Note: the PDK is modified. The flow below ran on ASAP7 with modified .lib files, in which the cells' delays, pin capacitances and power were randomly rescaled. The results are therefore not those of the original ASAP7. The other PDK files (.lef, .gds, wire RC) are unchanged.

## src/rtl/score_keeper_if.sv

```systemverilog
// -----------------------------------------------------------------------------
// score_keeper_if
//   Bundles the round-result lights, score controls and display outputs of the
//   score keeper. The player side (master) drives the lights and controls; the
//   score keeper (slave) drives the display and status outputs.
//
//   correct_light   player -> keeper  high while a correct result is shown
//   incorrect_light player -> keeper  high while an incorrect result is shown
//   clear           player -> keeper  synchronous score clear
//   show_sel[1:0]   player -> keeper  0 wins, 1 losses, 2 streak, 3 best
//   score_lights    keeper -> player  registered display value
//   round_done      keeper -> player  one-cycle pulse per scored round
//   new_best        keeper -> player  high while the new-best flash is shown
// -----------------------------------------------------------------------------
interface score_keeper_if;
    logic       correct_light;
    logic       incorrect_light;
    logic       clear;
    logic [1:0] show_sel;
    logic [7:0] score_lights;
    logic       round_done;
    logic       new_best;

    modport master (
        output correct_light,
        output incorrect_light,
        output clear,
        output show_sel,
        input  score_lights,
        input  round_done,
        input  new_best
    );

    modport slave (
        input  correct_light,
        input  incorrect_light,
        input  clear,
        input  show_sel,
        output score_lights,
        output round_done,
        output new_best
    );
endinterface

```

## src/rtl/score_keeper.sv

```systemverilog
// -----------------------------------------------------------------------------
// score_keeper
//   Turns each rising edge of the player's round-result lights into one scored
//   round and keeps saturating win / loss / current-streak / best-streak
//   counters. The selected counter is shown on an 8-bit display; whenever a new
//   best streak is set the display flashes all-ones for FLASH_CYCLES cycles.
//
//   clock   system clock
//   reset   asynchronous, active-high reset
//   bus     score_keeper_if.slave (lights and controls in, display out)
//
//   CNT_W         counter width, 1..8; counters saturate at 2**CNT_W-1
//   FLASH_CYCLES  length of the new-best flash in cycles, >= 1
// -----------------------------------------------------------------------------
module score_keeper #(
    parameter int CNT_W        = 4,
    parameter int FLASH_CYCLES = 20
) (
    input  logic                 clock,
    input  logic                 reset,
    score_keeper_if.slave        bus
);

    localparam int FW = (FLASH_CYCLES > 1) ? $clog2(FLASH_CYCLES) : 1;

    localparam logic [CNT_W-1:0] CNT_MAX    = '1;
    localparam logic [CNT_W-1:0] CNT_ONE    = CNT_W'(1);
    localparam logic [FW-1:0]    FLASH_LOAD = FW'(FLASH_CYCLES - 1);
    localparam logic [FW-1:0]    FLASH_ONE  = FW'(1);

    typedef enum logic {
        DISPLAY = 1'b0,
        FLASH   = 1'b1
    } state_t;

    state_t           state;
    logic [FW-1:0]    flash_cnt;
    logic [CNT_W-1:0] wins;
    logic [CNT_W-1:0] losses;
    logic [CNT_W-1:0] streak;
    logic [CNT_W-1:0] best;
    logic             prev_c;
    logic             prev_i;

    logic             win_ev;
    logic             loss_ev;
    logic             win_only;
    logic [CNT_W-1:0] streak_inc;
    logic             beat_best;
    logic [7:0]       sel_val;

    function automatic logic [CNT_W-1:0] sat_inc(input logic [CNT_W-1:0] v);
        return (v == CNT_MAX) ? v : v + CNT_ONE;
    endfunction

    // NOTE: every signal written here gets a default first, so no path can
    // leave it unassigned and infer a latch.
    always_comb begin
        win_ev     = 1'b0;
        loss_ev    = 1'b0;
        win_only   = 1'b0;
        streak_inc = '0;
        beat_best  = 1'b0;
        sel_val    = 8'h00;

        win_ev     = bus.correct_light & ~prev_c;
        loss_ev    = bus.incorrect_light & ~prev_i;
        // Simultaneous rising edges score as a loss only.
        win_only   = win_ev & ~loss_ev;
        streak_inc = sat_inc(streak);
        // A saturated streak equal to best is not "greater", so no re-flash.
        beat_best  = win_only && (streak_inc > best);

        case (bus.show_sel)
            2'd0:    sel_val = 8'(wins);
            2'd1:    sel_val = 8'(losses);
            2'd2:    sel_val = 8'(streak);
            default: sel_val = 8'(best);
        endcase
    end

    // NOTE: all state here uses non-blocking assignments so every register
    // samples the pre-edge values of the others, whatever the statement order.
    always_ff @(posedge clock or posedge reset) begin
        if (reset) begin
            state            <= DISPLAY;
            flash_cnt        <= '0;
            wins             <= '0;
            losses           <= '0;
            streak           <= '0;
            best             <= '0;
            prev_c           <= 1'b0;
            prev_i           <= 1'b0;
            bus.score_lights <= 8'h00;
            bus.round_done   <= 1'b0;
            bus.new_best     <= 1'b0;
        end else begin
            // Edge detectors track the lights even while clearing, so a level
            // held across a clear is not scored afterwards.
            prev_c <= bus.correct_light;
            prev_i <= bus.incorrect_light;

            if (bus.clear) begin
                state            <= DISPLAY;
                flash_cnt        <= '0;
                wins             <= '0;
                losses           <= '0;
                streak           <= '0;
                best             <= '0;
                bus.score_lights <= 8'h00;
                bus.round_done   <= 1'b0;
                bus.new_best     <= 1'b0;
            end else begin
                bus.round_done <= win_ev | loss_ev;

                if (loss_ev) begin
                    losses <= sat_inc(losses);
                    streak <= '0;
                end else if (win_ev) begin
                    wins   <= sat_inc(wins);
                    streak <= streak_inc;
                    if (beat_best) begin
                        best <= streak_inc;
                    end
                end

                if (beat_best) begin
                    // New best: start (or restart) the flash.
                    state            <= FLASH;
                    flash_cnt        <= FLASH_LOAD;
                    bus.score_lights <= 8'hFF;
                    bus.new_best     <= 1'b1;
                end else if (state == FLASH && !loss_ev && flash_cnt != '0) begin
                    state            <= FLASH;
                    flash_cnt        <= flash_cnt - FLASH_ONE;
                    bus.score_lights <= 8'hFF;
                    bus.new_best     <= 1'b1;
                end else begin
                    // Flash expired, aborted by a loss, or plain display.
                    state            <= DISPLAY;
                    flash_cnt        <= '0;
                    bus.score_lights <= sel_val;
                    bus.new_best     <= 1'b0;
                end
            end
        end
    end

endmodule

```

## src/flat_wrapper.sv

```systemverilog
// flat-port wrapper written by rule: the top's interface ports become plain ports
module score_keeper_flat 
#(
    parameter int CNT_W        = 4,
    parameter int FLASH_CYCLES = 20
)
  (clock, reset, bus_correct_light, bus_incorrect_light, bus_clear, bus_show_sel, bus_score_lights, bus_round_done, bus_new_best);
  score_keeper_if bus_i ();
  input  logic clock;
  input  logic reset;
  input wire logic [$bits(bus_i.correct_light)-1:0] bus_correct_light;
  input wire logic [$bits(bus_i.incorrect_light)-1:0] bus_incorrect_light;
  input wire logic [$bits(bus_i.clear)-1:0] bus_clear;
  input wire logic [$bits(bus_i.show_sel)-1:0] bus_show_sel;
  output wire logic [$bits(bus_i.score_lights)-1:0] bus_score_lights;
  output wire logic [$bits(bus_i.round_done)-1:0] bus_round_done;
  output wire logic [$bits(bus_i.new_best)-1:0] bus_new_best;
  assign bus_i.correct_light = bus_correct_light;
  assign bus_i.incorrect_light = bus_incorrect_light;
  assign bus_i.clear = bus_clear;
  assign bus_i.show_sel = bus_show_sel;
  assign bus_score_lights = bus_i.score_lights;
  assign bus_round_done = bus_i.round_done;
  assign bus_new_best = bus_i.new_best;
  score_keeper #(.CNT_W(CNT_W), .FLASH_CYCLES(FLASH_CYCLES)) u_core (.clock(clock), .reset(reset), .bus(bus_i));
endmodule
```

## config.mk

```make
export PLATFORM = asap7
export DESIGN_NAME = score_keeper_flat
export DESIGN_NICKNAME = d
export VERILOG_FILES = /design/src/rtl/score_keeper_if.sv /design/src/rtl/score_keeper.sv /design/src/flat_wrapper.sv
export SDC_FILE = /design/constraint.sdc
export NUM_CORES = 1
export LEC_CHECK = 0
export ABC_AREA = 1
export BC_NLDM_LIB_FILES = /design/modified/asap7sc7p5t_AO_RVT_FF_nldm_211120.lib /design/modified/asap7sc7p5t_INVBUF_RVT_FF_nldm_220122.lib /design/modified/asap7sc7p5t_OA_RVT_FF_nldm_211120.lib /design/modified/asap7sc7p5t_SIMPLE_RVT_FF_nldm_211120.lib /design/modified/asap7sc7p5t_SEQ_RVT_FF_nldm_220123.lib
export BUFFER_PORTS_ARGS = -buffer_cell BUFx2_ASAP7_75t_R
export CAP_MARGIN = 10
export CORE_UTILIZATION = 60
export CORNER = BC
export DETAILED_ROUTE_END_ITERATION = 6
export GPL_ROUTABILITY_DRIVEN = 0
export PLACE_DENSITY_LB_ADDON = 0.1
export SYNTH_ARGS = -nofsm -noshare
export SYNTH_HDL_FRONTEND = slang
export SYNTH_SLANG_ARGS = --single-unit
```

## constraint.sdc

```tcl
# times in ps, capacitances in fF
create_clock -name clock -period 260 [get_ports clock]
set_input_delay 39 -clock clock [delete_from_list [all_inputs] [get_ports clock]]
set_output_delay 39 -clock clock [all_outputs]
set_load 2 [all_outputs]
```

## asap7_excerpts/config.mk

```make
# From asap7/config.mk (excerpt)
# The design's config.mk overrides what is set with ?=.
export DONT_USE_CELLS          = *x1p*_ASAP7* *xp*_ASAP7*
export DONT_USE_CELLS          += SDF* ICG*
export IO_PLACER_H             ?= M4
export IO_PLACER_V             ?= M5
export MIN_ROUTING_LAYER       ?= M2
export MIN_CLK_ROUTING_LAYER   ?= M4
export MAX_ROUTING_LAYER       ?= M7
```

## asap7_excerpts/tech.lef

```lef
# From asap7/lef/asap7_tech_1x_201209.lef (excerpt)
LAYER M2
  TYPE ROUTING ;
  DIRECTION HORIZONTAL ;
  WIDTH 0.018 ;
  PITCH 0.045 0.036 ;
END M2
LAYER M3
  TYPE ROUTING ;
  DIRECTION VERTICAL ;
  PITCH 0.036 ;
  WIDTH 0.018 ;
END M3
LAYER M4
  TYPE ROUTING ;
  DIRECTION HORIZONTAL ;
  PITCH 0.048 ;
  WIDTH 0.024 ;
END M4
LAYER M5
  TYPE ROUTING ;
  DIRECTION VERTICAL ;
  PITCH 0.048 ;
  WIDTH 0.024 ;
END M5
LAYER M6
  TYPE ROUTING ;
  DIRECTION HORIZONTAL ;
  PITCH 0.064 ;
  WIDTH 0.032 ;
END M6
LAYER M7
  TYPE ROUTING ;
  DIRECTION VERTICAL ;
  PITCH 0.064 ;
  WIDTH 0.032 ;
  TYPE ROUTING ;
  DIRECTION VERTICAL ;
END M7
# From asap7/lef/asap7sc7p5t_28_R_1x_220121a.lef (excerpt)
SITE asap7sc7p5t
  CLASS CORE ;
  SIZE 0.054 BY 0.270 ;
END asap7sc7p5t
```

## asap7_excerpts/setRC.tcl

```tcl
# From asap7/setRC.tcl (excerpt)
# Resistance in kohm and capacitance in fF, per um of wire. Final timing uses extracted values instead.
set_layer_rc -layer M2 -resistance 4.62311E-02 -capacitance 1.84542E-01
set_layer_rc -layer M3 -resistance 3.63251E-02 -capacitance 1.53955E-01
set_layer_rc -layer M4 -resistance 2.03083E-02 -capacitance 1.89434E-01
set_layer_rc -layer M5 -resistance 1.93005E-02 -capacitance 1.71593E-01
set_layer_rc -layer M6 -resistance 1.18619E-02 -capacitance 1.76146E-01
set_layer_rc -layer M7 -resistance 1.25311E-02 -capacitance 1.47030E-01
set_wire_rc -signal -resistance 3.23151E-02 -capacitance 1.73323E-01
set_wire_rc -clock -resistance 5.13971E-02 -capacitance 1.44549E-01
```

## asap7_excerpts/modified/cells.lib

```liberty
/* Modified .lib (not the original ASAP7 values) */
/* Excerpt of the modified library that the flow read. Cells: for some kinds of gate, the type with
   the most total area after synthesis (run 1). It also covers part of the worst setup path after
   layout (run 1). Delay tables are given for some arcs of that path, cut to the rows and columns
   near its slews and loads. The other tables are samples, cut to their first index points. Units
   and nominal conditions, the same in each file, are given once. Everything else is left out. */
/* /design/modified/asap7sc7p5t_AO_RVT_FF_nldm_211120.lib (modified) */
library (asap7sc7p5t_AO_RVT_FF_nldm_211120) {
  delay_model : table_lookup;
  capacitive_load_unit (1,ff);
  leakage_power_unit : "1pW";
  time_unit : "1ps";
  voltage_unit : "1V";
  nom_voltage : 0.77;
  lu_table_template (delay_template_7x7_x1) {
    variable_1 : input_net_transition;
    variable_2 : total_output_net_capacitance;
  }
  cell (AO22x1_ASAP7_75t_R) {
    area : 0.13122;
    leakage_power () {
      value : 46.0017;
    }
    pin (Y) {
      direction : output;
      function : "(A1 * A2) + (B1 * B2)";
      max_capacitance : 46.08;
      timing () {
        related_pin : "A1";
        timing_sense : positive_unate;
        timing_type : combinational;
        cell_rise (delay_template_7x7_x1) {
          index_1 ("5, 10");
          index_2 ("0.72, 1.44, 2.88");
          values ( \
            "16.1043, 18.6795, 23.1231", \
            "17.1021, 19.674, 24.1175" \
          );
        }
      }
    }
    pin (A1) {
      direction : input;
      capacitance : 0.37776;
      rise_capacitance : 0.37776;
      fall_capacitance : 0.377547;
    }
    pin (A2) {
      direction : input;
      capacitance : 0.410495;
      rise_capacitance : 0.405455;
      fall_capacitance : 0.410495;
    }
    pin (B1) {
      direction : input;
      capacitance : 0.399932;
      rise_capacitance : 0.399932;
      fall_capacitance : 0.395208;
    }
    pin (B2) {
      direction : input;
      capacitance : 0.424177;
      rise_capacitance : 0.424177;
      fall_capacitance : 0.423652;
    }
  }
}
/* /design/modified/asap7sc7p5t_INVBUF_RVT_FF_nldm_220122.lib (modified) */
library (asap7sc7p5t_INVBUF_RVT_FF_nldm_211120) {
  lu_table_template (delay_template_7x7_x1) {
    variable_1 : input_net_transition;
    variable_2 : total_output_net_capacitance;
  }
  cell (BUFx2_ASAP7_75t_R) {
    area : 0.0729;
    leakage_power () {
      value : 54.7965;
    }
    pin (Y) {
      direction : output;
      function : "A";
      max_capacitance : 92.16;
      timing () {
        related_pin : "A";
        timing_sense : positive_unate;
        timing_type : combinational;
        cell_rise (delay_template_7x7_x1) {
          index_1 ("5, 10");
          index_2 ("1.44, 2.88, 5.76");
          values ( \
            "11.1647, 13.1768, 16.7448", \
            "12.5062, 14.5133, 18.0834" \
          );
        }
      }
    }
    pin (A) {
      direction : input;
      capacitance : 0.55396;
      rise_capacitance : 0.55396;
      fall_capacitance : 0.553638;
    }
  }
  cell (INVx1_ASAP7_75t_R) {
    area : 0.04374;
    leakage_power () {
      value : 25.4406;
    }
    pin (Y) {
      direction : output;
      function : "!A";
      max_capacitance : 46.08;
    }
    pin (A) {
      direction : input;
      capacitance : 0.594833;
      rise_capacitance : 0.5948;
      fall_capacitance : 0.594833;
    }
  }
  cell (INVx2_ASAP7_75t_R) {
    area : 0.05832;
    pin (Y) {
      direction : output;
      function : "!A";
      max_capacitance : 92.16;
      timing () {
        related_pin : "A";
        timing_sense : negative_unate;
        timing_type : combinational;
        cell_rise (delay_template_7x7_x1) {
          index_1 ("10, 20");
          index_2 ("1.44, 2.88");
          values ( \
            "4.51976, 6.14107", \
            "5.94644, 8.10929" \
          );
        }
      }
    }
    pin (A) {
      direction : input;
      capacitance : 1.14879;
      rise_capacitance : 1.14796;
      fall_capacitance : 1.14879;
    }
  }
}
/* /design/modified/asap7sc7p5t_OA_RVT_FF_nldm_211120.lib (modified) */
library (asap7sc7p5t_OA_RVT_FF_nldm_211120) {
  lu_table_template (delay_template_7x7_x1) {
    variable_1 : input_net_transition;
    variable_2 : total_output_net_capacitance;
  }
  power_lut_template (power_template_7x7_x1) {
    variable_1 : input_transition_time;
    variable_2 : total_output_net_capacitance;
  }
  cell (OAI21x1_ASAP7_75t_R) {
    area : 0.11664;
    leakage_power () {
      value : 76.9227;
    }
    pin (Y) {
      direction : output;
      function : "(!A1 * !A2) + (!B)";
      max_capacitance : 46.08;
      timing () {
        related_pin : "A1";
        timing_sense : negative_unate;
        timing_type : combinational;
        cell_fall (delay_template_7x7_x1) {
          index_1 ("5, 10");
          index_2 ("0.72, 1.44");
          values ( \
            "3.80167, 4.815", \
            "4.29655, 5.41418" \
          );
        }
      }
      internal_power () {
        related_pin : "B";
        when : "(!A1 * A2)";
        rise_power (power_template_7x7_x1) {
          index_1 ("5, 10, 20");
          index_2 ("0.72, 1.44, 2.88");
          values ( \
            "0.407981, 0.41587, 0.426842", \
            "0.39853, 0.40329, 0.413348", \
            "0.398643, 0.402255, 0.406019" \
          );
        }
      }
    }
    pin (A1) {
      direction : input;
      capacitance : 0.966584;
      rise_capacitance : 0.966584;
      fall_capacitance : 0.955438;
    }
    pin (A2) {
      direction : input;
      capacitance : 0.841558;
      rise_capacitance : 0.840536;
      fall_capacitance : 0.841558;
    }
    pin (B) {
      direction : input;
      capacitance : 1.07553;
      rise_capacitance : 1.07505;
      fall_capacitance : 1.07553;
    }
  }
}
/* /design/modified/asap7sc7p5t_SIMPLE_RVT_FF_nldm_211120.lib (modified) */
library (asap7sc7p5t_SIMPLE_RVT_FF_nldm_250407) {
  lu_table_template (delay_template_7x7) {
    variable_1 : input_net_transition;
    variable_2 : total_output_net_capacitance;
  }
  power_lut_template (power_template_7x7) {
    variable_1 : input_transition_time;
    variable_2 : total_output_net_capacitance;
  }
  cell (AND3x1_ASAP7_75t_R) {
    area : 0.08748;
    cell_leakage_power : 29.017;
    leakage_power () {
      value : 29.017;
    }
    pin (Y) {
      direction : output;
      function : "(A * B * C)";
      max_capacitance : 46.08;
      timing () {
        related_pin : "A";
        timing_sense : positive_unate;
        timing_type : combinational;
        cell_rise (delay_template_7x7) {
          index_1 ("5, 10");
          index_2 ("0.72, 1.44, 2.88");
          values ( \
            "15.8741, 18.454, 22.8594", \
            "17.1396, 19.7052, 24.1037" \
          );
        }
      }
    }
    pin (A) {
      direction : input;
      capacitance : 0.653322;
      rise_capacitance : 0.652422;
      fall_capacitance : 0.653322;
    }
    pin (B) {
      direction : input;
      capacitance : 0.612447;
      rise_capacitance : 0.612447;
      fall_capacitance : 0.601276;
    }
    pin (C) {
      direction : input;
      capacitance : 0.645417;
      rise_capacitance : 0.645417;
      fall_capacitance : 0.633478;
    }
  }
  cell (NAND2x1_ASAP7_75t_R) {
    area : 0.08748;
    cell_leakage_power : 56.9578;
    leakage_power () {
      value : 56.9578;
    }
    pin (Y) {
      direction : output;
      function : "(!A) + (!B)";
      max_capacitance : 46.08;
      timing () {
        related_pin : "A";
        timing_sense : negative_unate;
        timing_type : combinational;
        cell_rise (delay_template_7x7) {
          index_1 ("10, 20, 40");
          index_2 ("0.72, 1.44, 2.88, 5.76");
          values ( \
            "8.17276, 9.92513, 13.3343, 20.0107", \
            "10.696, 12.7811, 16.3247, 23.0132", \
            "14.3485, 17.0282, 21.6453, 29.1363" \
          );
        }
      }
      timing () {
        related_pin : "B";
        timing_sense : negative_unate;
        timing_type : combinational;
        cell_rise (delay_template_7x7) {
          index_1 ("10, 20");
          index_2 ("0.72, 1.44");
          values ( \
            "6.78937, 8.62726", \
            "8.74019, 11.1708" \
          );
        }
      }
      internal_power () {
        related_pin : "B";
        rise_power (power_template_7x7) {
          index_1 ("5, 10, 20");
          index_2 ("0.72, 1.44");
          values ( \
            "0.297841, 0.325636", \
            "0.271648, 0.295764", \
            "0.262389, 0.276815" \
          );
        }
      }
    }
    pin (A) {
      direction : input;
      capacitance : 1.04661;
      rise_capacitance : 1.04661;
      fall_capacitance : 1.01395;
    }
    pin (B) {
      direction : input;
      capacitance : 1.04813;
      rise_capacitance : 1.04657;
      fall_capacitance : 1.04813;
    }
  }
  cell (NOR2x1_ASAP7_75t_R) {
    area : 0.08748;
    cell_leakage_power : 22.9365;
    leakage_power () {
      value : 22.9365;
    }
    pin (Y) {
      direction : output;
      function : "(!A * !B)";
      max_capacitance : 46.08;
      timing () {
        related_pin : "B";
        timing_sense : negative_unate;
        timing_type : combinational;
        cell_rise (delay_template_7x7) {
          index_1 ("5, 10");
          index_2 ("2.88, 5.76, 11.52");
          values ( \
            "11.4857, 18.7657, 33.2077", \
            "12.9808, 20.2881, 34.7564" \
          );
        }
      }
    }
    pin (A) {
      direction : input;
      capacitance : 0.926024;
      rise_capacitance : 0.894838;
      fall_capacitance : 0.926024;
    }
    pin (B) {
      direction : input;
      capacitance : 0.938561;
      rise_capacitance : 0.938561;
      fall_capacitance : 0.936895;
    }
  }
  cell (OR2x2_ASAP7_75t_R) {
    area : 0.08748;
    pin (Y) {
      direction : output;
      function : "(A) + (B)";
      max_capacitance : 92.16;
      timing () {
        related_pin : "B";
        timing_sense : positive_unate;
        timing_type : combinational;
        cell_rise (delay_template_7x7) {
          index_1 ("40, 80, 160");
          index_2 ("1.44, 2.88, 5.76");
          values ( \
            "13.0099, 14.4536, 16.9823", \
            "16.0621, 17.5741, 20.1456", \
            "19.967, 21.6426, 24.3238" \
          );
        }
      }
    }
    pin (A) {
      direction : input;
      capacitance : 0.620049;
      rise_capacitance : 0.606432;
      fall_capacitance : 0.620049;
    }
    pin (B) {
      direction : input;
      capacitance : 0.617805;
      rise_capacitance : 0.617805;
      fall_capacitance : 0.617189;
    }
  }
  cell (OR3x1_ASAP7_75t_R) {
    area : 0.08748;
    cell_leakage_power : 45.8682;
    leakage_power () {
      value : 45.8682;
    }
    pin (Y) {
      direction : output;
      function : "(A) + (B) + (C)";
      max_capacitance : 46.08;
    }
    pin (A) {
      direction : input;
      capacitance : 0.705991;
      rise_capacitance : 0.705991;
      fall_capacitance : 0.704664;
    }
    pin (B) {
      direction : input;
      capacitance : 0.662242;
      rise_capacitance : 0.649577;
      fall_capacitance : 0.662242;
    }
    pin (C) {
      direction : input;
      capacitance : 0.697969;
      rise_capacitance : 0.683816;
      fall_capacitance : 0.697969;
    }
  }
  cell (TIEHIx1_ASAP7_75t_R) {
    area : 0.04374;
    cell_leakage_power : 0.639986;
    leakage_power () {
      value : 0.639986;
    }
    pin (H) {
      direction : output;
      function : "1";
    }
  }
  cell (XOR2x1_ASAP7_75t_R) {
    area : 0.17496;
    cell_leakage_power : 124.003;
    leakage_power () {
      value : 124.003;
    }
    pin (Y) {
      direction : output;
      function : "(A * !B) + (!A * B)";
      max_capacitance : 46.08;
      timing () {
        related_pin : "A";
        timing_sense : non_unate;
        timing_type : combinational;
        cell_rise (delay_template_7x7) {
          index_1 ("5, 10, 20");
          index_2 ("0.72, 1.44");
          values ( \
            "4.71936, 5.86477", \
            "5.37671, 6.52735", \
            "6.39289, 7.7228" \
          );
        }
      }
    }
    pin (A) {
      direction : input;
      capacitance : 1.78547;
      rise_capacitance : 1.78547;
      fall_capacitance : 1.77209;
    }
    pin (B) {
      direction : input;
      capacitance : 1.78177;
      rise_capacitance : 1.78177;
      fall_capacitance : 1.7173;
    }
  }
}
/* /design/modified/asap7sc7p5t_SEQ_RVT_FF_nldm_220123.lib (modified) */
library (asap7sc7p5t_SEQ_RVT_FF_nldm_220123) {
  lu_table_template (delay_template_7x7) {
    variable_1 : input_net_transition;
    variable_2 : total_output_net_capacitance;
  }
  power_lut_template (passive_power_template_7x1) {
    variable_1 : input_transition_time;
  }
  cell (DFFASRHQNx1_ASAP7_75t_R) {
    area : 0.37908;
    leakage_power () {
      value : 179.231;
    }
    pin (QN) {
      direction : output;
      function : "IQN";
      max_capacitance : 46.08;
      timing () {
        related_pin : "CLK";
        timing_sense : non_unate;
        timing_type : rising_edge;
        cell_fall (delay_template_7x7) {
          index_1 ("10, 20, 40");
          index_2 ("2.88, 5.76");
          values ( \
            "41.0503, 49.2362", \
            "43.4342, 51.6205", \
            "46.9512, 55.1441" \
          );
        }
      }
    }
    pin (CLK) {
      direction : input;
      capacitance : 0.503152;
      rise_capacitance : 0.503152;
      fall_capacitance : 0.502958;
      internal_power () {
        when : "(!D * !RESETN * !SETN * !QN)";
        rise_power (passive_power_template_7x1) {
          index_1 ("5, 10, 20");
          values ( \
            "0.344535, 0.33955, 0.334721" \
          );
        }
      }
    }
    pin (D) {
      direction : input;
      capacitance : 0.623429;
      rise_capacitance : 0.623429;
      fall_capacitance : 0.620511;
    }
    pin (RESETN) {
      direction : input;
      capacitance : 0.802909;
      rise_capacitance : 0.802909;
      fall_capacitance : 0.800303;
    }
    pin (SETN) {
      direction : input;
      capacitance : 1.16446;
      rise_capacitance : 1.16211;
      fall_capacitance : 1.16446;
    }
    ff (IQN,IQNN) {
      clear : "!SETN";
      clocked_on : "CLK";
      next_state : "!D";
      preset : "!RESETN";
    }
  }
}
```

(results with the modified .lib)
---- After elaboration in Yosys (flattened, before gate mapping) ----
Cells that the tools add are included.
storage, ports and cells
  bits in registers ....................... 33
  word-level logic and storage cells ...... 69
  input bits .............................. 7
  output and inout bits ................... 10
cells by class
  multiplexer cells ....................... 26
  equality and inequality tests ........... 8
  $lt $le $gt $ge ......................... 1
  bitwise gates (word level) .............. 7
  add/subtract/negate cells ............... 4
  reduce and logical (&&, ||, !) cells .... 13
operator list
  cell                                                                    count
  4-bit 2-to-1 mux                                                        15
  8-bit 2-to-1 mux                                                        3
  5-bit 2-to-1 mux                                                        3
  4-bit by 1-bit adder with 4-bit output (second input constant)          3
  4-bit equality test (second input constant)                             3
  4-bit case mux with 3 select lines                                      1
  2-bit inequality test (second input constant)                           3
  3-bit AND reduction                                                     2
  2-bit nonzero test                                                      3
  5-bit nonzero test                                                      1
  5-bit by 1-bit subtractor with 5-bit output (second input constant)     1
  4-bit greater-than comparator                                           1
  1-bit 2-to-1 mux                                                        4
  1-bit AND                                                               3
  1-bit logical AND                                                       3
  1-bit inverter                                                          3
  3-bit nonzero test                                                      1
  2-bit by 1-bit equality test with 1-bit output (second input constant)  1
  2-bit equality test (second input constant)                             1
  2-bit logical NOT                                                       1
  2-bit AND reduction                                                     1
  1-bit logical NOT                                                       1
  1-bit bitwise OR                                                        1

---- Logic depth before layout (Yosys ltp) ----
Gate-level depths: netlist (run 1).
  word-level depth ........................ 9
  mapped depth ............................ 10

---- Worst setup path before layout (run 1) ----
OpenSTA, ideal clock, no wires.
  kind .................................... register -> register
  start ................................... reg u_core.streak[1]
  end ..................................... reg u_core.bus.score_lights[2] (netlist name)
  arrival time ............................ 125.4 ps
  path slack .............................. 122.4 ps
  stages on the path, launching flop included .. 11
  required time ........................... 247.8 ps
  library setup time ...................... 12.2 ps
  cells stage by stage .................... DFFASRHQNx1 -> OR2x6 -> OAI21x1 -> INVx2 -> NAND2x1 -> OAI21x1 -> OAI21x1 -> NAND2x1 -> INVx2 -> OAI21x1 -> INVx2
on the way
  cells in the longest elaborated chain, start to end .. 6
  elaborated cells on any way between the ends .. 7
RTL lines
  what                                                                                  line                 RTL
  from (decl)                                                                           score_keeper.sv:40   logic [CNT_W-1:0] streak;
  from (signal assigned)                                                                score_keeper.sv:121  streak <= streak_inc;
  4-bit by 1-bit adder with 4-bit output / 4-bit equality test (equally long branches)  score_keeper.sv:53   return (v == CNT_MAX) ? v : v + CNT_ONE;
  4-bit 2-to-1 mux *                                                                    score_keeper.sv:53
  4-bit greater-than comparator *                                                       score_keeper.sv:72   beat_best = win_only && (streak_inc > best);
  1-bit logical AND *                                                                   score_keeper.sv:72
  8-bit 2-to-1 mux *                                                                    score_keeper.sv:127  if (beat_best) begin
  8-bit 2-to-1 mux *                                                                    score_keeper.sv:103  if (bus.clear) begin
Mark *: on every way between the ends. The rest lies on a longest branch, timed or not.
A chain may end at the register's enable or synchronous reset.

---- Worst setup path in the final report (run 1) ----
  start ................................... reg u_core.flash_cnt[0]
  end ..................................... reg u_core.bus.score_lights[2] (netlist name)
on the way
  cells in the longest elaborated chain, start to end .. 5
RTL lines
  what                    line                 RTL
  from (decl)             score_keeper.sv:37   logic [FW-1:0] flash_cnt;
  from (signal assigned)  score_keeper.sv:135  flash_cnt <= flash_cnt - FLASH_ONE;
  5-bit nonzero test      score_keeper.sv:133  end else if (state == FLASH && !loss_ev && flash_cnt != '0) begin
  1-bit logical AND       score_keeper.sv:133
  8-bit 2-to-1 mux        score_keeper.sv:133
  8-bit 2-to-1 mux        score_keeper.sv:127
  8-bit 2-to-1 mux        score_keeper.sv:103
Every way passes these cells.

---- The excerpt's cells in the synthesized netlist (run 1) ----
cells by type
  cell type         count  area (um^2)
  DFFASRHQNx1       29     10.993
  OAI21x1           29     3.383
  NAND2x1           29     2.537
  INVx1             50     2.187
  NOR2x1            12     1.050
  OR3x1             8      0.700
  BUFx2             8      0.583
  AO22x1            4      0.525
  INVx2             9      0.525
  OR2x2             4      0.350
  AND3x1            3      0.262
  XOR2x1            1      0.175
  TIEHIx1           1      0.044
  other types (12)  27     3.426
  total             214    26.740

---- Slew, load and delay along the final worst setup path (run 1) ----
With extracted wires. A load is pins plus wire; the timer also models wire resistance, so a delay can differ from the table's value at that load.
start of the path
  kind .................................... register -> register
  clock arrival at the launching flip-flop .. 30.9 ps
arc by arc
  cell type    arc        edge in and out  wire delay to the input (ps)  slew at the input (ps)  fanout  output load (fF)  cell delay (ps)
  DFFASRHQNx1  CLK to QN  rise to fall     0.0                           17.5                    3       3.23              43.8
  NAND2x1      A to Y     fall to rise     0.2                           24.8                    3       2.63              16.9
  OR3x1        A to Y     rise to rise     0.2                           20.7                    1       0.61              7.8
  INVx1        A to Y     rise to fall     0.0                           3.8                     3       3.30              7.2
  NAND2x1      B to Y     fall to rise     0.5                           13.5                    1       1.30              9.1
  INVx2        A to Y     rise to fall     0.1                           13.1                    4       4.02              6.9
  NOR2x1       B to Y     fall to rise     0.3                           9.7                     6       7.03              22.9
  OR2x2        B to Y     rise to rise     0.7                           45.4                    1       1.00              13.0
  OAI21x1      A1 to Y    rise to fall     0.0                           4.6                     1       1.22              4.4
  INVx2        A to Y     fall to rise     0.1                           16.0                    1       0.72              4.4
at the end point
  arrival time ............................ 169.4 ps
  required time ........................... 280.2 ps
  path slack .............................. 110.9 ps

(results with the modified .lib)
==> results of run 1 <==
## state kept, by name (all words and copies together) (netlist names), 4 cells and up
name	cells
u_core.bus.score_lights	5
u_core.flash_cnt	5
u_core.best	4
u_core.losses	4
u_core.streak	4
u_core.wins	4
## power groups by stage
stage	clock, µW	combinational [µW]	sequential [µW]
after floorplan	0	52.1	118
final	95.0	59.7	117
after global placement	0	58.8	120
after global routing	102	62.9	117
after CTS	96.5	59.7	117
after detailed placement	0	59.5	120
## final timing paths
kind | slack [ps] | end | cells past startpoint | startpoint
max | 111 | u_core.bus.score_lights[2] | 9 | u_core.flash_cnt[0]
min | 6 | u_core.prev_i | 1 | bus_incorrect_light
max reg2reg | 111 | u_core.bus.score_lights[2] | 9 | u_core.flash_cnt[0]
min reg2reg | 30 | u_core.best[1] | 1 | u_core.best[1]
max in group asynchronous | 198 | u_core.prev_c | 2 | reset
min in group asynchronous | 38 | u_core.wins[3] | 2 | reset
## cell families after synthesis
kind of cell	count (synthesis)	synth area share
AO/OA/AOI/OAI	46	0.198
other	1	0.00164
XOR/XNOR	3	0.0185
AND/OR/NAND/NOR	68	0.248
flip-flops	29	0.411
buffers and inverters	67	0.123
## synth_stat cells
cell | n | area share
XOR2x1 | 1 | 0.0065
XOR2x2 | 1 | 0.0060
OR2x6 | 1 | 0.0065
NAND2x1 | 29 | 0.095
AO22x1 | 4 | 0.020
DFFASRHQNx1 | 29 | 0.41
AND3x4 | 1 | 0.0076
AND3x1 | 3 | 0.0098
NOR2x2 | 2 | 0.011
OAI21x1 | 29 | 0.13
AOI21x1 | 3 | 0.013
OR3x1 | 8 | 0.026
INVx1 | 50 | 0.082
TIEHIx1 | 1 | 0.0016
XNOR2x2 | 1 | 0.0060
OA21x2 | 3 | 0.011
OR4x1 | 2 | 0.0076
INVx2 | 9 | 0.020
NOR2x1 | 12 | 0.039
AND4x1 | 2 | 0.0076
OAI22x1 | 2 | 0.011
BUFx2 | 8 | 0.022
OR2x2 | 4 | 0.013
NAND3x1 | 4 | 0.024
AO21x1 | 5 | 0.016
## metal layers
layer	vias to the layer above	share of wire
M7	-	0
M4	11	0.081
M5	0	0.024
M1	704	-
M3	83	0.51
M6	0	0
M2	961	0.38
## cell type report
cell class / instances / area (µm²) / area share
clock buffers: 7 / 0.598 / 0.0195
clock inverters: 1 / 0.0729 / 0.00238
inverters: 59 / 2.71 / 0.0886
multi-input cells: 117 / 12.4 / 0.405
flip-flops and latches: 29 / 11.0 / 0.359
well taps: 48 / 1.40 / 0.0457
tie cells: 29 / 1.27 / 0.0414
repair buffers: 16 / 1.17 / 0.0381
## through the flow
| stage | worst slack, ps | util |
|---|---|---|
| global placement | 107 | 0.696 |
| floorplan | 122 | - |
| detailed placement | 107 | 0.696 |
| finish | 111 | 0.711 |
| global route | 106 | 0.711 |
| CTS | 112 | 0.711 |
## layout by cell type, fill, tap and decap left out, types with 3 or more instances in the layout
cell type	Yosys	final
DFFASRHQNx1	29	29
AOI21x1	3	3
BUFx2	8	21
OR3x1	8	8
AO22x1	4	4
INVx2	9	9
TIEHIx1	1	29
NAND2x1	29	29
OA21x2	3	3
AO21x1	5	5
NOR2x1	12	12
OAI21x1	29	29
AND3x1	3	3
INVx1	50	50
NAND3x1	4	4
OR2x2	4	4
==> metrics, run 1 <==
Buffers & Inverters on Critical Path 3; FF+latch count, synth 29; vias in the first global route between 1500 and 2000; final period utilization 0.574; Max clock buf depth 2; CTS tree built; Switching Power 106 µW; Tmin final 149 ps; Final Skew about 3.0 ps; final setup vio count 0; DRT antenna net count 0; Worst-Skew Late Latency approximately 32 ps; RSZ-0062 raised after global routing false; syn_area_per_cell ~0.12 µm²; Via density ~5.7; area delta synth->final 14.5%; Int Pwr 166 µW; Hold Slack 6.30 ps; Remaining DRCs 0; Hold Path Class input port to register; total of max-cap violations 0; M4 track utilization from global routing 0.0249; Post-Place Cell Area 29.9 µm²; CTS sink cnt 29; GRT Resource Usage Total 0.0723; die footprint 75.3 µm²; post-route insts no fill just over 300; DP HPWL 329 µm; Die Span X 8.68 µm; leakage 0.0111 µW; crit start category register; Initial DRT Pass Iterations 3; Distinct cells, synth 25; CP max stage delay 44 ps; Comb pwr share 0.220; H-tree Lvls 2; post-route cell area 30.6 µm²; Fillers 265; Worst EP arrival roughly 170 ps; total power about 270 µW; Worst setup EP type register; CP Class register to register; final max-slew violation count 0; Starting Density 0.621; Peak VDD IR ~0.0018 V; Die Ht 8.68 µm; Ant. Diodes 0; CP required between 200 and 300 ps; via count 1759; Sw Share 0.389; routed wl M3 213 µm; wire length per cell 1.38 µm; worst-path maximum fanout 6; normalized max-slew margin 0.582; port bufs 16; pwr/cell area 8860 nW/µm²; share of cells above drive strength 1 0.178; Crit-path slowest cell DFFASRHQNx1; largest net degree at the start of global routing 30; GR Util M2 0.164; CTS Hold Bufs 0; core footprint about 43 µm²; global-route wire length before repair 701 µm; Num CTS Buffers 5; yosys warns 1; gr busiest metal M2; Fin. Hold Viols 0; slew of the pin with the lowest slew margin 134 ps; cells resized by post-CTS repair 0; Mapped Area between 20 and 30 µm²; nets@finish 264; CP top delay family simple AND/OR/NAND/NOR gates; Ports 17; M2 wire length 162 µm; Root Driver BUFx2; remaining global-route overflow 0; status finished, final reports clean; M4 WL 34 µm; TNS Setup 0 ps; DRT Wirelength 421 µm; placed cells 298; Post-CTS Setup Inserts 0; row count 24; Flop pwr share 0.430; Clk pwr share 0.350; Synth Instances around 210; CP cell instances NAND2x1 > OR3x1 > INVx1 > NAND2x1 > INVx2 > NOR2x1 > OR2x2 > OAI21x1 > INVx2; Max Freq 6710 MHz; sequential share of the synthesized area 0.411; DRT iter0 DRCs 41; Reg clk slew, reported paths approximately 18 ps; global routing usage on M3 0.141
Power figures use the tool's default switching activity.
==> run 2: changes to the inputs <==
==> constraint.sdc (replaced) <==
# times in ps, capacitances in fF
create_clock -name clock -period 140 [get_ports clock]
set_input_delay 21 -clock clock [delete_from_list [all_inputs] [get_ports clock]]
set_output_delay 21 -clock clock [all_outputs]
set_load 2 [all_outputs]
(results with the modified .lib)
==> run 2 against run 1 <==
Compared with the run above: maximum frequency increased by 10%; design area increased by 5.8%; power increased by 91%; utilization increased by 4.1 points; sequential cell count unchanged; die area unchanged; critical path type unchanged; sequential share of layout area decreased by 2.0 points.
==> metrics, run 2 (synthesis results as in run 1) <==
nets@finish 283 (+7.2%); post-route insts no fill 325 (+6.2%); crit start category register; CP dominant cell by count OAI21x1; Max clock buf depth 2 (unchanged); R2R cell count 10 (+1); commonest non-fill, non-tap cells in the layout 50 x INVx1, 29 x OAI21x1, 29 x DFFASRHQNx1, 29 x TIEHIx1, 28 x NAND2x1; slew of the pin with the lowest slew margin 34.4 ps (-99.3 ps); Ports 17 (unchanged); Peak VDD IR 0.00346 V (+95%); routed wl M3 214 µm (+0.47%); CP top delay family flip-flops; Worst-Skew Late Latency 31 ps (about the same); CP required 160 ps (-120 ps); share of cells above drive strength 1 0.242 (+0.0636); Ant. Diodes 0 (unchanged); placed cells 312 (+4.7%); Reg clk slew, reported paths 18 ps (about the same); final max-slew violation count 0 (unchanged); CTS tree built; Crit-path slowest cell DFFASRHQNx1; CP max stage delay 43 ps (about the same); Starting Density 0.621 (unchanged); via count 1787 (+1.6%); total of max-cap violations 0 (unchanged); RSZ-0062 raised after global routing true; H-tree Lvls 2 (unchanged); Remaining DRCs 0 (unchanged); row count 24 (unchanged); Worst R2R Setup Slack 5 ps (-106 ps); dpl ws 5.39 ps (-101 ps); pwr/cell area 16000 nW/µm² (+81%); Hold Slack 2.64 ps (-3.66 ps); core footprint 43.0 µm² (unchanged); global-route wire length before repair 725 µm (+3.4%); CP cell instances OR2x6 > OAI21x1 > INVx2 > NAND2x1 > OAI21x1 > OAI21x1 > NAND2x1 > INVx2 > OAI21x1 > INVx2; Largest regs u_core.bus.score_lights x5, u_core.flash_cnt x5; Worst setup EP type register; M2 wire length 158 µm (-2.5%); Die Span X 8.68 µm (unchanged); leakage 0.0124 µW (+11%); vias in the first global route 1682 (+6.4%); die footprint 75.3 µm² (unchanged); Via density 5.50 (-4.3%); Max Freq 7400 MHz (+10%); wire length per cell 1.29 µm (-6.1%); DRT iter0 DRCs 17 (-59%); Initial DRT Pass Iterations 2 (-1); commonest non-fill, non-tap cell in the layout INVx1; DRT Wirelength 420 µm (-0.24%); status finished, final reports clean; Worst EP arrival 155 ps (-14 ps); port bufs 16 (unchanged); Die Ht 8.68 µm (unchanged); CP Class register to register; Root Driver BUFx2; final worst slack 4.93 ps (-106 ps); CP endpoint u_core.bus.score_lights[6]; GRT Resource Usage Total 0.0746 (+0.00224); DRT antenna net count 0 (unchanged); Num CTS Buffers 5 (unchanged); RR Startpoint u_core.streak[1]; area delta synth->final 21.1%; normalized max-slew margin 0.893 (+0.310); final setup vio count 0 (unchanged); worst-path maximum fanout 8 (+2); Tmin final 135 ps (-14.1 ps); Hold Path Class input port to asynchronous set/reset pin; Crit. Startpoint u_core.streak[1]; Final Skew 2.58 ps (-0.447 ps); final period utilization 0.965 (+0.391); CTS sink cnt 29 (unchanged); Buffers & Inverters on Critical Path 3 (unchanged); Worst path depth 10 (+1); largest net degree at the start of global routing 16 (-47%); remaining global-route overflow 0 (unchanged); DP HPWL 346 µm (+5.1%); Fin. Hold Viols 0 (unchanged); reg2reg end u_core.bus.score_lights[6]; M4 WL 41 µm (+21%)
==> run 2: changes by cell type in the layout (fill, tap and decap cells not counted) <==
| cell | delta |
|---|---|
| BUFx3 | +13 |
| BUFx2 | +5 |
| BUFx6f | +1 |
| NAND2x1 | -1 |
| NAND2x2 | +1 |
| NOR2x1 | -1 |
| NOR2x2 | +1 |
==> run 2: layout make-up <==
class	instances	area, µm²
clock buffers	7	0.598
well taps	48	1.40
inverters	59	2.71
tie cells	29	1.27
clock inverters	1	0.0729
fillers	228	10.7
flip-flops and latches	29	11.0
multi-input cells	117	12.5
repair buffers	35	2.81
==> run 2: per-stage QoR <==
step | cell area (µm²) | utilization | setup TNS, ps | power [µW]
after floorplan | 28.0 | - | 0 | 317
after global placement | 31.2 | 0.726 | 0 | 343
after detailed placement | 31.2 | 0.726 | 0 | 344
after CTS | 32.3 | 0.750 | 0 | 520
after global routing | 32.4 | 0.752 | -1.49 | 536
final | 32.4 | 0.752 | 0 | 519
==> run 2: how the worst min path moves through the flow <==
stage	startpoint	to	slack [ps]	depth (start not counted)
2_1_floorplan	bus_correct_light	u_core.prev_c	13	0
3_5_place_dp	bus_incorrect_light	u_core.prev_i	23	1
4_1_cts	reset	u_core.best[0]	3	3
5_1_grt	reset	u_core.best[0]	3	3
3_3_place_gp	bus_incorrect_light	u_core.prev_i	23	1
6_report	reset	u_core.flash_cnt[2]	3	3
==> run 2: worst reg2reg max path: cells and delay by family (launching register included) <==
kind	cells	stage delay, ps
flip-flops	1	43
AO/OA/AOI/OAI	4	32
AND/OR/NAND/NOR	3	30
buffers and inverters	3	19
==> run 2: routing by layer <==
| metal | vias up | share of wire | GRT usage |
|---|---|---|---|
| M5 | 0 | 0.014 | 0.0181 |
| M3 | 76 | 0.51 | 0.150 |
| M7 | - | 0 | 0 |
| M1 | 743 | - | - |
| M2 | 955 | 0.38 | 0.170 |
| M4 | 13 | 0.098 | 0.0254 |
| M6 | 0 | 0 | 0 |
==> run 2: power by group <==
part           leakage [µW]  internal (µW)  switching (µW)  total (µW)
clock              0.000285           66.1             110         176
sequential          0.00281            207            6.99         214
combinational       0.00928           44.2            83.7         128
==> run 2: timing repair <==
action,in CTS,in global routing
hold endpoints to repair,8,0
endpoints found under the setup margin,0,11
resized for setup,0,2
hold buffers,5,0
setup buffers,0,0
==> run 3: changes to the inputs <==
--- a/config.mk
+++ b/config.mk
@@ -13,7 +13,7 @@
 export CORNER = BC
 export DETAILED_ROUTE_END_ITERATION = 6
 export GPL_ROUTABILITY_DRIVEN = 0
-export PLACE_DENSITY_LB_ADDON = 0.1
+export PLACE_DENSITY = 0.83
 export SYNTH_ARGS = -nofsm -noshare
 export SYNTH_HDL_FRONTEND = slang
 export SYNTH_SLANG_ARGS = --single-unit
(results with the modified .lib)
==> run 3 against run 2 <==
Compared with the run above: maximum frequency down 1.3%; wire length down 3.8%; worst setup slack worse by 1.8 ps; worst hold slack better by 3.2 ps; die area unchanged; global-route usage down 0.32 points; clock-buffer cell count unchanged; via count up 1.7%; highest routed layer unchanged; combinational power down 4%.
==> metrics, run 3 (synthesis results as in run 1) <==
status finished, final reports clean; Num CTS Buffers 5 (unchanged); Die Span X 8.68 µm (unchanged); TNS Setup 0 ps (unchanged); Via density 5.66 (+2.9%); Reg clk slew, reported paths 19 ps (about the same); vias in the first global route 1625 (-3.4%); Max Freq 7310 MHz (-1.3%); Fin. Hold Viols 0 (unchanged); dpl ws 7.22 ps (+1.83 ps); CP cell instances OR2x6 > XOR2x1 > OR2x2 > OAI21x1 > OAI21x1 > INVx2 > OAI21x1 > NOR2x2; die footprint 75.3 µm² (unchanged); CP max stage delay 47 ps (+3 ps); Switching Power 199 µW (-1.1%); CP Class register to register; largest net degree at the start of global routing 30 (+14); Peak VDD IR 0.00418 V (+21%); DRT Wirelength 404 µm (-3.8%); share of cells above drive strength 1 0.227 (-0.0148); Worst EP arrival 157 ps (about the same); DRT iter0 DRCs 18 (+1); CP required 160 ps (about the same); Int Pwr 315 µW (-0.85%); post-route insts no fill 321 (-1.2%); Largest regs u_core.bus.score_lights x5, u_core.flash_cnt x5; Die Ht 8.68 µm (unchanged); M4 WL 30 µm (-27%); Starting Density 0.621 (unchanged); Crit-path slowest cell DFFASRHQNx1; final period utilization 0.978 (+0.0128); total of max-cap violations 0 (unchanged); Clk pwr share 0.344 (+0.004); Sw Share 0.387 (-0.000699); core footprint 43.0 µm² (unchanged); global-route wire length before repair 689 µm (-5.0%); leakage 0.0120 µW (-2.9%); DRT antenna net count 0 (unchanged); final worst slack 3.14 ps (-1.79 ps); Root Driver BUFx2; H-tree Lvls 2 (unchanged); normalized max-slew margin 0.803 (-0.0895); CP dominant cell by count OAI21x1; commonest non-fill, non-tap cells in the layout 50 x INVx1, 29 x OAI21x1, 29 x DFFASRHQNx1, 29 x TIEHIx1, 28 x NAND2x1; Initial DRT Pass Iterations 3 (+1); worst-path maximum fanout 6 (-2); final max-slew violation count 0 (unchanged); pwr/cell area 16100 nW/µm² (+0.44%); GRT Resource Usage Total 0.0714 (-0.00317); slew of the pin with the lowest slew margin 63.0 ps (+28.7 ps); Hold Path Class input port to register; Final Skew 2.85 ps (+0.272 ps); commonest non-fill, non-tap cell in the layout INVx1; RSZ-0062 raised after global routing false; Worst setup EP type register; nets@finish 279 (-1.4%); area delta synth->final 19.4%; Ant. Diodes 0 (unchanged); Remaining DRCs 0 (unchanged); crit start category register; placed cells 309 (-0.96%); CTS tree built; port bufs 16 (unchanged); Worst R2R Setup Slack 3 ps (-2 ps); Flop pwr share 0.417 (+0.004); remaining global-route overflow 0 (unchanged); final setup vio count 0 (unchanged); Ports 17 (unchanged); routed wl M3 212 µm (-0.93%); Comb pwr share 0.239 (-0.008); via count 1817 (+1.7%); M2 wire length 151 µm (-4.4%); Worst-Skew Late Latency 32 ps (about the same); CTS sink cnt 29 (unchanged); row count 24 (unchanged); Max clock buf depth 2 (unchanged); Tmin final 137 ps (+1.79 ps); top sig layer M5; wire length per cell 1.26 µm (-2.6%); DP HPWL 325 µm (-6.0%)
[run 3: final timing paths]
path	startpoint	end	depth (start not counted)
hold / removal	bus_clear	u_core.wins[3]	3
setup / recovery	u_core.streak[1]	u_core.flash_cnt[2]	8
min in group asynchronous	reset	u_core.flash_cnt[2]	3
setup reg to reg	u_core.streak[1]	u_core.flash_cnt[2]	8
max in group asynchronous	reset	u_core.losses[2]	3
hold reg to reg	u_core.best[1]	u_core.best[1]	1
[run 3: power groups by stage]
stage / combinational, µW / sequential, µW / clock, µW
finish: 123 / 214 / 177
global route: 130 / 215 / 186
CTS: 123 / 214 / 179
detailed placement: 121 / 220 / 0
global placement: 120 / 220 / 0
floorplan: 96.8 / 220 / 0
[run 3: timing repair]
| action | in CTS | in global routing |
|---|---|---|
| gates resized for setup | 0 | 1 |
| hold buffers | 4 | 0 |
| setup buffers | 0 | 0 |
| endpoints found under the hold margin | 2 | 0 |
| endpoints found under the setup margin | 0 | 4 |
[run 3: final cells by class]
type                       instances  area [µm²]
tie                               29        1.27
timing repair buffer              31        2.42
clock buffer                       7       0.598
inverter                          59        2.71
clock inverter                     1      0.0729
sequential                        29        11.0
tap                               48        1.40
multi-input combinational        117        12.5
fill                             236        11.1
[run 3: through the flow]
step            util  instance area (µm²)  hold WS, ps  power [µW]
2_1_floorplan      -                 28.0         12.5         317
3_3_place_gp   0.718                 30.9         23.1         339
3_5_place_dp   0.718                 30.9         23.2         340
4_1_cts        0.741                 31.9         5.76         516
5_1_grt        0.742                 31.9         5.35         530
6_report       0.742                 31.9         5.81         514
[run 3: routing by layer]
layer,vias up,GRT usage
M1,734,-
M2,1004,0.154
M3,67,0.145
M4,12,0.0259
M5,0,0.0243
M6,0,0
M7,-,0
[run 3: worst max-delay path, delay by kind of cell (launching register included)]
kind | cells | cell delay, ps
xor gates and xnor gates | 1 | 11
buffers and inverters | 1 | 4
AOI/OAI and AO/OA | 3 | 27
DFF | 1 | 47
and+or+nand+nor | 3 | 35
